<file path="src/rtl/cpu_cycle_sequencer_pkg.sv">
// Shared widths, state encodings and helpers for the multi-cycle sequencer.
// State encodings are exported so trace/debug logic can decode the FSM.
package cpu_cycle_sequencer_pkg;

  localparam int unsigned DATA_WIDTH       = 32;
  localparam int unsigned RETIRED_WIDTH    = 32;
  localparam int unsigned WAIT_COUNT_WIDTH = 8;

  localparam logic [2:0] STATE_FETCH     = 3'd0;
  localparam logic [2:0] STATE_DECODE    = 3'd1;
  localparam logic [2:0] STATE_EXECUTE   = 3'd2;
  localparam logic [2:0] STATE_MEMORY    = 3'd3;
  localparam logic [2:0] STATE_WRITEBACK = 3'd4;
  localparam logic [2:0] STATE_HALTED    = 3'd5;
  localparam logic [2:0] STATE_FAULT     = 3'd6;

  typedef enum logic [2:0] {
    stFetch     = STATE_FETCH,
    stDecode    = STATE_DECODE,
    stExecute   = STATE_EXECUTE,
    stMemory    = STATE_MEMORY,
    stWriteback = STATE_WRITEBACK,
    stHalted    = STATE_HALTED,
    stFault     = STATE_FAULT
  } cycleState_t;

  // States that own the shared memory port and wait on mem_ready.
  function automatic logic isMemoryState(input cycleState_t state);
    return (state == stFetch) || (state == stMemory);
  endfunction

endpackage

</file>
<file path="src/rtl/cpu_cycle_sequencer_mem_wait_timer.sv">
// Counts consecutive mem_ready-low cycles in a memory-owning state and flags
// a hung access on the TIMEOUT_CYCLES-th wait cycle; a ready always wins.
module cpu_cycle_sequencer_mem_wait_timer
  import cpu_cycle_sequencer_pkg::*;
#(
  parameter int unsigned TIMEOUT_CYCLES = 255
) (
  input  logic clk,
  input  logic reset,
  input  logic waiting,
  input  logic mem_ready,
  output logic timeout
);

  localparam logic [WAIT_COUNT_WIDTH-1:0] WAIT_LIMIT = WAIT_COUNT_WIDTH'(TIMEOUT_CYCLES - 1);

  logic [WAIT_COUNT_WIDTH-1:0] waitCount;

  assign timeout = waiting & ~mem_ready & (waitCount == WAIT_LIMIT);

  // Any state change (ready, timeout, or leaving the wait state) restarts the count.
  always_ff @(posedge clk) begin
    if (reset || !waiting || mem_ready || timeout) begin
      waitCount <= '0;
    end else begin
      waitCount <= waitCount + WAIT_COUNT_WIDTH'(1);
    end
  end

endmodule

</file>
<file path="src/rtl/cpu_cycle_sequencer.sv">
// Multi-cycle instruction sequencer: fetch, decode, execute, memory, writeback,
// arbitrating the single memory port by state and faulting on hung accesses.
module cpu_cycle_sequencer
  import cpu_cycle_sequencer_pkg::*;
#(
  parameter int unsigned TIMEOUT_CYCLES = 255
) (
  input  logic                     clk,
  input  logic                     reset,
  input  logic [DATA_WIDTH-1:0]    programCounter,
  input  logic                     ls_req,
  input  logic                     ls_write,
  input  logic [DATA_WIDTH-1:0]    ls_addr,
  input  logic                     rf_wr_req,
  input  logic                     halt_req,
  input  logic                     mem_ready,
  output logic                     mem_req,
  output logic                     mem_we,
  output logic [DATA_WIDTH-1:0]    mem_addr,
  output logic                     cir_writeEnable,
  output logic                     pc_writeEnable,
  output logic                     ld_capture,
  output logic                     rf_writeEnable,
  output logic                     halted,
  output logic                     busError,
  output logic [RETIRED_WIDTH-1:0] retired
);

  cycleState_t state;
  cycleState_t nextState;
  logic        timeout;
  logic [RETIRED_WIDTH-1:0] retiredCount;

  cpu_cycle_sequencer_mem_wait_timer #(
    .TIMEOUT_CYCLES(TIMEOUT_CYCLES)
  ) mem_wait_timer (
    .clk      (clk),
    .reset    (reset),
    .waiting  (isMemoryState(state)),
    .mem_ready(mem_ready),
    .timeout  (timeout)
  );

  always_ff @(posedge clk) begin
    if (reset) begin
      state <= stFetch;
    end else begin
      state <= nextState;
    end
  end

  always_comb begin
    nextState = state;
    case (state)
      stFetch: begin
        if (mem_ready)    nextState = stDecode;
        else if (timeout) nextState = stFault;
      end
      stDecode:    nextState = stExecute;
      stExecute:   nextState = ls_req ? stMemory : stWriteback;
      stMemory: begin
        if (mem_ready)    nextState = stWriteback;
        else if (timeout) nextState = stFault;
      end
      stWriteback: nextState = halt_req ? stHalted : stFetch;
      stHalted:    nextState = stHalted;
      stFault:     nextState = stFault;
      default:     nextState = stFetch;
    endcase
  end

  // Reset overrides every output so a stale response cannot leak a strobe.
  always_comb begin
    mem_req         = 1'b0;
    mem_we          = 1'b0;
    mem_addr        = '0;
    cir_writeEnable = 1'b0;
    pc_writeEnable  = 1'b0;
    ld_capture      = 1'b0;
    rf_writeEnable  = 1'b0;
    halted          = 1'b0;
    busError        = 1'b0;
    if (!reset) begin
      case (state)
        stFetch: begin
          mem_req         = 1'b1;
          mem_addr        = programCounter;
          cir_writeEnable = mem_ready;
        end
        stMemory: begin
          mem_req    = 1'b1;
          mem_we     = ls_write;
          mem_addr   = ls_addr;
          ld_capture = mem_ready & ~ls_write;
        end
        stWriteback: begin
          pc_writeEnable = 1'b1;
          rf_writeEnable = rf_wr_req & ~(ls_req & ls_write);
        end
        stHalted: halted   = 1'b1;
        stFault:  busError = 1'b1;
        default: ;
      endcase
    end
  end

  always_ff @(posedge clk) begin
    if (reset) begin
      retiredCount <= '0;
    end else if (state == stWriteback) begin
      retiredCount <= retiredCount + RETIRED_WIDTH'(1);
    end
  end

  assign retired = reset ? '0 : retiredCount;

endmodule

</file>
<file path="config.mk">
export PLATFORM = asap7
export DESIGN_NAME = cpu_cycle_sequencer
export DESIGN_NICKNAME = d
export VERILOG_FILES = /design/src/rtl/cpu_cycle_sequencer_pkg.sv /design/src/rtl/cpu_cycle_sequencer_mem_wait_timer.sv /design/src/rtl/cpu_cycle_sequencer.sv
export SDC_FILE = /design/constraint.sdc
export NUM_CORES = 1
export LEC_CHECK = 0
export BUFFER_PORTS_ARGS = -buffer_cell BUFx4_ASAP7_75t_R
export CORE_MARGIN = 1.5
export CORE_UTILIZATION = 45
export CORNER = BC
export CTS_CLUSTER_SIZE = 16
export DETAILED_ROUTE_END_ITERATION = 10
export PLACE_DENSITY_LB_ADDON = 0.3
export SYNTH_ARGS = -nofsm -noshare
export SYNTH_HDL_FRONTEND = slang
export SYNTH_SLANG_ARGS = --single-unit
</file>
<file path="constraint.sdc">
# times in ps, capacitances in fF
create_clock -name clk -period 280 [get_ports clk]
set_clock_uncertainty 5 [all_clocks]
set_input_delay 56 -clock clk [delete_from_list [all_inputs] [get_ports clk]]
set_output_delay 56 -clock clk [all_outputs]
set_load 2 [all_outputs]
</file>
Yosys cells after proc, flatten, opt, wreduce, memory -nomap -nowiden:

Cells that the tools add are included.

* logic and storage cells: 52
* input port bits: 71
* output and inout bits: 72
* register bits: 43

* equality and inequality tests: 7
* reductions and logical operators: 7
* bitwise operators: 8
* add/subtract/negate cells: 2
* muxes and demuxes: 25

Operators by type and width (number)
* $mux 32: 2
* $pmux 32 s2: 1
* $add 32x1->32 const B: 1
* $pmux 3 s7: 1
* $mux 1: 16
* $mux 3: 5
* $eq 3x3->1 const B: 3
* $add 8x1->8 const B: 1
* $eq 8x8->1 const B: 1
* $eq 3x2->1 const B: 2
* $and 1x1->1: 5
* $logic_or 1x1->1: 4
* $eq 3x1->1 const B: 1
* $logic_not 3->1: 1
* $not 1->1: 3
* $reduce_or 2->1: 1
* $logic_not 1->1: 1

Logic depth before layout (Yosys ltp):

Gate-level depths: netlist of run 1.

* depth after elaboration: 7
* gate-level depth with buffers: 7
* gate-level depth less buffers: 5

Hierarchy:

From an unflattened synthesis of run 1, not the netlist that was laid out.

* cell total of the unflattened synthesis: 303
* area, all modules: 38.710 µm²

Modules (own cells, without submodules)
* cpu_cycle_sequencer: area an instance 33.578 µm², times used 1, cells an instance 267
* cpu_cycle_sequencer_mem_wait_timer: area an instance 5.132 µm², times used 1, cells an instance 36

Worst setup path after synthesis of run 1:

Ideal clock, no wire load.

* kind: flip-flop to flip-flop
* start point: reg retiredCount[12]
* end point: reg retiredCount[25]
* setup slack: 55.6 ps
* clock period less this slack: 224.4 ps
* stages on the path, launching flop included: 7
* arrival time: 204.4 ps
* buffers on the path: 1
* data required time: 260.0 ps
* path through: DFFHQNx1 OR4x2 OR5x1 OR4x1 BUFx3 XOR2x2 AND2x2

* longest elaborated chain between the ends: 1

Ends and longest elaborated chain
* from (decl): RTL line cpu_cycle_sequencer.sv:32 `logic [RETIRED_WIDTH-1:0] retiredCount;`
* from (signal assigned): RTL line cpu_cycle_sequencer.sv:111 `retiredCount <= retiredCount + RETIRED_WIDTH'(1);`
* $add 32x1->32: RTL line cpu_cycle_sequencer.sv:111

No other way between the ends.
A chain may end at the register's enable or synchronous reset.

Final worst setup path of run 1:

* start point: reg state[2]
* end point: out mem_addr[0]

* longest elaborated chain between the ends: 3

Ends and longest elaborated chain
* from (decl): RTL line cpu_cycle_sequencer.sv:29 `cycleState_t state;`
* from (signal assigned): RTL line cpu_cycle_sequencer.sv:46 `state <= stFetch;`
* from (signal assigned): RTL line cpu_cycle_sequencer.sv:48 `state <= nextState;`
* $eq 3x2->1 or $logic_not 3->1 (tied branches): RTL line cpu_cycle_sequencer.sv:84 `case (state)`
* $pmux 32 s2 *: RTL line cpu_cycle_sequencer.sv:84
* $mux 32 *: RTL line cpu_cycle_sequencer.sv:83 `if (!reset) begin`
* to (decl): RTL line cpu_cycle_sequencer.sv:19 `output logic [DATA_WIDTH-1:0] mem_addr,`

Every way passes the cells marked *; elsewhere a longest branch is shown, timed or not.

==> results of run 1 <==
==> where the power goes <==
group	internal, mW	leakage, nW	switching [mW]
combinational	0.0780	29.3	0.0486
sequential	0.233	7.09	0.00293
clock	0.0540	0.576	0.0832
==> worst max path at each step <==
stage | from | endpoint | slack [ps] | cells after the start
after floorplan | retiredCount[12] | retiredCount[25] | 56 | 6
after global placement | reset | mem_addr[22] | 37 | 6
after detailed placement | reset | mem_addr[19] | 35 | 6
after CTS | state[1] | mem_addr[18] | 4 | 6
after global routing | state[2] | mem_addr[1] | 0.2 | 4
final | state[2] | mem_addr[0] | 7 | 4
==> through the flow <==
stage | hold WS (ps) | cell area (µm²) | util
2_1_floorplan | 38.9 | 39.9 | -
3_3_place_gp | 40.8 | 55.5 | 0.643
3_5_place_dp | 41.0 | 55.5 | 0.643
4_1_cts | 42.3 | 56.3 | 0.652
5_1_grt | 44.1 | 56.5 | 0.655
6_report | 42.3 | 56.5 | 0.655
==> flip-flops by register name, summed over array words and instances, names as in the netlist <==
register	cells
retiredCount	32
mem_wait_timer.waitCount	8
state	3
==> area by class of cell <==
class                           instances  area [µm²]
Clock inverter                          2       0.175
Tap cell                               68        1.98
Clock buffer                            6       0.598
Multi-Input combinational cell        236        25.0
Inverter                               10       0.437
Sequential cell                        43        12.5
Timing Repair Buffer                  154        15.7
Fill cell                             472        29.8
==> Yosys cell counts <==
cell and instances:
AND2x2 25, AND3x1 17, AND3x2 3, AND4x1 2
AO21x1 4, AO22x1 32, AO32x1 1, AOI211x1 1
BUFx2 19, BUFx3 2, BUFx6f 2, DFFHQNx1 43
INVx1 10, NAND2x1 10, NOR2x1 37, OA211x2 6
OA21x2 4, OA22x2 1, OAI21x1 9, OR2x2 10
OR3x1 22, OR3x2 2, OR3x4 1, OR4x1 11
OR4x2 6, OR5x1 11, XNOR2x2 1, XOR2x2 20
==> logic make-up after synthesis <==
group	synth area share
and+or+nand+nor	0.365
AOI/OAI and AO/OA	0.179
DFF	0.314
buffers and inverters	0.0574
xor gates and xnor gates	0.0845
==> metal layers <==
| metal | share of wire | vias to the layer above | wire [µm] | global-route usage |
|---|---|---|---|---|
| M5 | 0.081 | 0 | 86 | 0.0310 |
| M3 | 0.43 | 269 | 460 | 0.156 |
| M1 | - | 1394 | - | - |
| M6 | 0 | 0 | 0 | 0 |
| M2 | 0.29 | 1736 | 309 | 0.144 |
| M4 | 0.19 | 87 | 204 | 0.0833 |
| M7 | 0 | - | 0 | 0 |
==> critical path, stage by stage, from the launching register on <==
cell,delay [ps]
DFFHQNx1,65
AND4x1,28
BUFx3,28
AO22x1,25
BUFx4,19
==> what timing repair did <==
| action | CTS | global route |
|---|---|---|
| gates resized for setup | 0 | 1 |
| hold buffers | 0 | 0 |
| setup endpoints to repair | 0 | 34 |
| setup buffers | 0 | 2 |
==> results.py, run 1 <==
metrics = {
    "status": {
        "status": "finished, final reports clean",
    },
    "layout": {
        "antennaDiodeCount": 0,
        "layout_common_cells": "BUFx4 (142), DFFHQNx1 (43), NOR2x1 (37)",
        "nets": 521,
        "final_cells": 519,
        "synthToLayoutAreaGrowth_pct": 41.6,
        "layout-drive-gt1-share": 0.534,
        "mostFrequentLayoutCell": "BUFx4",
    },
    "critical_path": {
        "cp.arrival_ps": 212,
        "reg2reg_to": "retiredCount[9]",
        "crit_fanout": 33,
        "start_kind": "flop",
        "endpoint_kind": "output pin",
        "worstReg2RegStart": "retiredCount[0]",
        "required_ps": 219,
        "rr_worst_depth": 6,
        "critical_path_class": "reg -> out",
        "r2r_slack_ps": 41,
    },
    "placement": {
        "gp_congestion": 0.580,
        "dp_hpwl_um": 885,
        "dp_cells": 509,
        "place_ws_ps": 34.6,
        "port_buffers": 142,
    },
    "sta": {
        "slew_headroom": 0.738,
        "drv_slew": 0,
        "hold_viol_final": 0,
        "max_freq_ghz": 3.67,
        "setup_ws_ps": 7.19,
        "setup_viol": 0,
        "fin_setup_tns_ps": 0,
        "period_share": 0.974,
        "fin_crit_ps": 273,
        "grt_setup_unrepaired": "false",
        "tightest_slew_ps": 83.7,
    },
    "pwr": {
        "p_leak_nw": 36.9,
        "totalPowerFinal_mw": 0.500,
        "peakVddDrop_v": 0.00352,
        "powerDensity_mw_per_mm2": 8860,
    },
    "clock_network": {
        "cts_buffers": 5,
        "cts_htree_levels": 2,
        "cts_tree": "built",
        "clock_latency_ps": 41,
        "cts_root_buf": "BUFx2",
        "clkTransAtPathRegs_ps": 30,
        "cts_num_sinks": 43,
        "cts_buffer_depth": 2,
    },
    "floorplan": {
        "fp.dieArea_um2": 154,
        "fp.dieW_um": 12.4,
        "die_y_um": 12.4,
        "core.rowCount": 34,
        "core_area_um2": 86.3,
        "initial_core_util": 0.462,
        "io_pins": 143,
    },
    "yosys": {
        "postSynthNetCount": 383,
        "syn_area_um2": 39.9,
        "syn_inst": 312,
        "seq_area_frac_synth": 0.314,
        "synth_area_leader_cell": "DFFHQNx1",
        "yosysUniqueCellTypes": 28,
        "synth.area.top_cells": "DFFHQNx1 (31%), AO22x1 (11%), NOR2x1 (8.1%), XOR2x2 (8.0%), AND2x2 (5.5%)",
        "synth.ff_latch_count": 43,
        "synth_top_area_frac": 0.314,
        "yosysWarnings": 1,
        "syn_area_per_cell_um2": 0.128,
    },
    "routing": {
        "routed_wl_um": 1060,
        "drt_pass1_iterations": 2,
        "drt-vias-per-instance": 6.72,
        "ant_nets": 0,
        "post-route-drc-count": 0,
        "wire_per_inst_um": 2.04,
        "drt-initial-drc-count": 116,
        "vias": 3486,
    },
    "worst_hold_path": {
        "hp-start": "mem_wait_timer.waitCount[5]",
        "min_path_type": "reg -> reg",
        "whs_endpoint": "mem_wait_timer.waitCount[5]",
        "whs_path_depth": 2,
    },
    "grt": {
        "overflow": 0,
        "grt_pass1_vias": 3431,
        "grtUsageTotal": 0.0834,
        "grt_max_degree": 39,
        "grt_pass1_wl_um": 1670,
    },
    "job": {
        "maxCapViolations": 0,
    },
}
Note: power is estimated with default switching activity, not from simulation.
==> run 2, diff against run 1 <==
==> constraint.sdc (replaced) <==
# times in ps, capacitances in fF
create_clock -name clk -period 280 [get_ports clk]
set_clock_uncertainty 5 [all_clocks]
set_input_delay 42 -clock clk [delete_from_list [all_inputs] [get_ports clk]]
set_output_delay 42 -clock clk [all_outputs]
set_load 2 [all_outputs]
==> run 2 against run 1 <==
Final cell count decreased by 0.58%; largest cell class unchanged; via count shrank 0.40%; critical path type unchanged; fmax rose by 3.9%.
==> results.py, run 2 (synthesis gave the netlist of run 1 again) <==
metrics = {
    "status": {
        "status": "finished, final reports clean",
    },
    "critical_path": {
        "crit_slowest_cell": "DFFHQNx1",
        "cpPeakStageDelay_ps": 44,
        "required_ps": 233,
        "cp.buffers_inverters": 3,
        "cp.arrival_ps": 216,
        "start_kind": "flop",
        "cpMostUsedCell": "BUFx3",
        "crit_chain": "BUFx3 -> NOR2x1 -> AND3x1 -> BUFx3 -> AO22x1 -> BUFx4",
        "critical_path_class": "reg -> out",
        "cp_top_family": "buffers and inverters",
        "crit_fanout": 34,
        "endpoint_kind": "output pin",
    },
    "sta": {
        "fin_setup_tns_ps": 0,
        "period_share": 0.938,
        "grt_setup_unrepaired": "false",
        "tightest_slew_ps": 72.6,
        "max_freq_ghz": 3.81,
        "holdWs_ps": 39.4,
        "hold_viol_final": 0,
        "drv_slew": 0,
        "setup_ws_ps": 17.4,
        "setup_viol": 0,
        "fin_crit_ps": 263,
        "slew_headroom": 0.773,
    },
    "routing": {
        "vias": 3472,
        "wl_m3_um": 466,
        "wl_m4_um": 209,
        "routed_wl_um": 1080,
        "drt-vias-per-instance": 6.73,
        "ant_nets": 0,
        "post-route-drc-count": 0,
        "wire_per_inst_um": 2.08,
        "drt-initial-drc-count": 46,
        "wl_m2_um": 309,
        "drt_pass1_iterations": 2,
    },
    "job": {
        "maxCapViolations": 0,
    },
    "placement": {
        "place_ws_ps": 36.1,
        "port_buffers": 142,
        "gp_congestion": 0.592,
        "dp_hpwl_um": 893,
        "dp_cells": 508,
    },
    "layout": {
        "multi_input_area_um2": 25.0,
        "final_cells": 516,
        "seq_area_um2": 12.5,
        "layout-drive-gt1-share": 0.531,
        "fillers": 480,
        "final_util": 0.651,
        "synthToLayoutAreaGrowth_pct": 40.8,
        "regMostFlops": "retiredCount",
        "reg.largest.list": "retiredCount x32, mem_wait_timer.waitCount x8, state x3",
        "largest_reg_flops": 32,
        "nets": 518,
        "layout_common_cells": "BUFx4 (142), DFFHQNx1 (43), NOR2x1 (37)",
        "antennaDiodeCount": 0,
        "mostFrequentLayoutCell": "BUFx4",
    },
    "floorplan": {
        "initial_core_util": 0.462,
        "fp.dieW_um": 12.4,
        "io_pins": 143,
        "fp.dieArea_um2": 154,
        "core_area_um2": 86.3,
        "die_y_um": 12.4,
        "core.rowCount": 34,
    },
    "grt": {
        "overflow": 0,
        "grtUsageTotal": 0.0836,
        "grt_pass1_wl_um": 1660,
        "grt_max_degree": 35,
        "grt_pass1_vias": 3462,
    },
    "pwr": {
        "powerDensity_mw_per_mm2": 8870,
        "peakVddDrop_v": 0.00324,
        "p_leak_nw": 36.5,
    },
    "worst_hold_path": {
        "min_path_type": "in -> reg",
    },
    "clock_network": {
        "clock_latency_ps": 41,
        "clkTransAtPathRegs_ps": 28,
        "hold_buffers": 0,
        "cts_buffer_depth": 2,
        "post-cts-setup-buffer-count": 0,
        "cts_num_sinks": 43,
        "cts_root_buf": "BUFx2",
        "cts_tree": "built",
        "cts_htree_levels": 2,
        "post_cts_resized": 0,
        "cts_buffers": 5,
    },
}
## run 2: per-layer routing
layer / track usage / share of wire / up-vias
M3: 0.154 / 0.43 / 292
M6: 0 / 0 / 0
M7: 0 / 0 / -
M4: 0.0828 / 0.19 / 71
M1: - / - / 1388
M5: 0.0337 / 0.083 / 0
M2: 0.144 / 0.29 / 1721
## run 2: worst min-delay path, stage by stage
cell	delay [ps]
BUFx4	22
AOI211x1	15
AO21x1	18
## run 2: worst paths after layout
check,endpoint,depth (start not counted),slack [ps],from
setup / recovery,mem_addr[18],6,17,state[0]
hold / removal,state[2],3,39,reset
setup reg to reg,retiredCount[9],6,39,retiredCount[0]
hold reg to reg,mem_wait_timer.waitCount[5],2,42,mem_wait_timer.waitCount[5]
## run 2: metrics by stage
stage	total power, mW	area (µm²)
detailed placement	0.371	55.3
floorplan	0.302	39.9
global route	0.512	56.1
global placement	0.370	55.3
finish	0.498	56.1
CTS	0.500	56.1
## run 2: area by class of cell
cell class | count | share of cell area
timing repair buffer | 151 | 0.273
clock buffer | 7 | 0.0127
sequential | 43 | 0.223
tap | 68 | 0.0353
multi-input combinational | 236 | 0.446
clock inverter | 1 | 0.00130
inverter | 10 | 0.00779
## run 2: where the power goes
group	total [mW]	switching (mW)	internal [mW]
combinational	0.126	0.0490	0.0768
clock	0.137	0.0774	0.0591
sequential	0.236	0.00245	0.233
total	0.498	0.129	0.369
==> run 3, diff against run 2 <==
Settings changed: PLACE_DENSITY set to 0.85, PLACE_DENSITY_LB_ADDON 0.3 to not set.
==> run 3 against run 2 <==
Sequential power is essentially flat; cell area decreased by 0.18%; die area did not move; final cell count unchanged; fmax is 1.1% higher; largest cell class unchanged; critical path type unchanged; worst hold slack worse by 8.1 ps; critical endpoint is now mem_addr[24]; clock power is 5% lower; global-route usage fell by 0.076 points; wire length is 3.0% lower.
==> results.py, run 3 (synthesis gave the netlist of run 1 again) <==
metrics = {
    "status": {
        "status": "finished, final reports clean",
    },
    "critical_path": {
        "crit_fanout": 34,
        "critical_path_class": "reg -> out",
        "r2r_slack_ps": 29,
        "crit_end": "mem_addr[24]",
        "cp-startpoint": "state[1]",
        "start_kind": "flop",
        "endpoint_kind": "output pin",
        "reg2reg_to": "retiredCount[25]",
        "required_ps": 233,
        "cp.arrival_ps": 213,
        "worstReg2RegStart": "retiredCount[0]",
        "rr_worst_depth": 5,
    },
    "pwr": {
        "p_leak_nw": 36.3,
        "power_frac_seq": 0.480,
        "peakVddDrop_v": 0.00246,
        "totalPowerFinal_mw": 0.491,
        "switching_share": 0.253,
        "internal-power_mw": 0.367,
        "clock_power_share": 0.266,
        "p_sw_mw": 0.124,
        "share_comb_of_total_power": 0.255,
        "powerDensity_mw_per_mm2": 8770,
    },
    "routing": {
        "drt_pass1_iterations": 3,
        "drt-initial-drc-count": 145,
        "wire_per_inst_um": 2.02,
        "drt-vias-per-instance": 6.60,
        "vias": 3405,
        "wl_m4_um": 197,
        "routed_wl_um": 1040,
        "wl_m2_um": 322,
        "post-route-drc-count": 0,
        "top_layer_used": "M5",
        "ant_nets": 0,
        "wl_m3_um": 455,
    },
    "floorplan": {
        "die_y_um": 12.4,
        "io_pins": 143,
        "initial_core_util": 0.462,
        "core_area_um2": 86.3,
        "fp.dieArea_um2": 154,
        "fp.dieW_um": 12.4,
        "core.rowCount": 34,
    },
    "layout": {
        "layout-drive-gt1-share": 0.531,
        "fillers": 472,
        "mostFrequentLayoutCell": "BUFx4",
        "final_area_um2": 56.0,
        "reg.largest.list": "retiredCount x32, mem_wait_timer.waitCount x8, state x3",
        "largest_reg_flops": 32,
        "synthToLayoutAreaGrowth_pct": 40.5,
        "antennaDiodeCount": 0,
        "regMostFlops": "retiredCount",
        "nets": 518,
        "layout_common_cells": "BUFx4 (142), DFFHQNx1 (43), NOR2x1 (37)",
    },
    "clock_network": {
        "cts_root_buf": "BUFx2",
        "post-cts-setup-buffer-count": 0,
        "cts_buffer_depth": 2,
        "clkTransAtPathRegs_ps": 28,
        "hold_buffers": 0,
        "cts_num_sinks": 43,
        "cts_tree": "built",
        "cts_buffers": 5,
        "cts_htree_levels": 2,
        "post_cts_resized": 0,
        "clock_latency_ps": 40,
    },
    "placement": {
        "dpl_cell_area_um2": 55.3,
        "place_ws_ps": 31.4,
        "port_buffers": 142,
        "dp_hpwl_um": 874,
        "gp_congestion": 0.617,
    },
    "sta": {
        "fin_setup_tns_ps": 0,
        "hold_viol_final": 0,
        "period_share": 0.928,
        "tightest_slew_ps": 66.6,
        "grt_setup_unrepaired": "false",
        "max_freq_ghz": 3.85,
        "slew_headroom": 0.792,
        "setup_ws_ps": 20.2,
        "fin_crit_ps": 260,
        "setup_viol": 0,
        "drv_slew": 0,
        "holdWs_ps": 31.3,
    },
    "grt": {
        "grt_max_degree": 35,
        "grt_pass1_wl_um": 1660,
        "grt_pass1_vias": 3418,
        "grtUsageTotal": 0.0828,
        "overflow": 0,
    },
    "worst_hold_path": {
        "whs_path_depth": 3,
        "min_path_type": "in -> reg",
    },
    "job": {
        "maxCapViolations": 0,
    },
}
## run 3: through the flow
stage,instances,util
after floorplan,312,-
after global placement,508,0.641
after detailed placement,508,0.641
after CTS,516,0.650
after global routing,516,0.650
final,516,0.650
## run 3: worst min-delay path by stage
stage	slack, ps	to	from
2_1_floorplan	39	mem_wait_timer.waitCount[5]	mem_wait_timer.waitCount[5]
3_3_place_gp	40	mem_wait_timer.waitCount[5]	mem_wait_timer.waitCount[5]
3_5_place_dp	40	mem_wait_timer.waitCount[5]	mem_wait_timer.waitCount[5]
4_1_cts	29	retiredCount[30]	reset
5_1_grt	30	retiredCount[30]	reset
6_report	31	retiredCount[30]	reset
## run 3: final cells by class
class,count,area (µm²),share of cell area
multi-input cells,236,25.0,0.447
repair buffers,151,15.3,0.273
flip-flops and latches,43,12.5,0.224
well taps,68,1.98,0.0354
clock buffers,8,0.744,0.0133
inverters,10,0.437,0.00781
## run 3: critical path: stages, from the launching register on
cell	delay, ps
DFFHQNx1	45
BUFx3	22
NOR2x1	13
AND3x1	15
BUFx3	25
AO22x1	28
BUFx4	20
## run 3: power by group through the flow
stage          logic, mW  registers [mW]  clock network [mW]
6_report           0.125           0.236               0.130
5_1_grt            0.130           0.236               0.138
4_1_cts            0.126           0.236               0.132
3_5_place_dp       0.126           0.245                   0
3_3_place_gp       0.124           0.245                   0
2_1_floorplan     0.0582           0.244                   0
## run 3: metal layers
layer  track usage  up-vias
M6               0        0
M3           0.157      252
M4          0.0746       62
M1               -     1388
M2           0.149     1703
M7               0        -
M5          0.0283        0
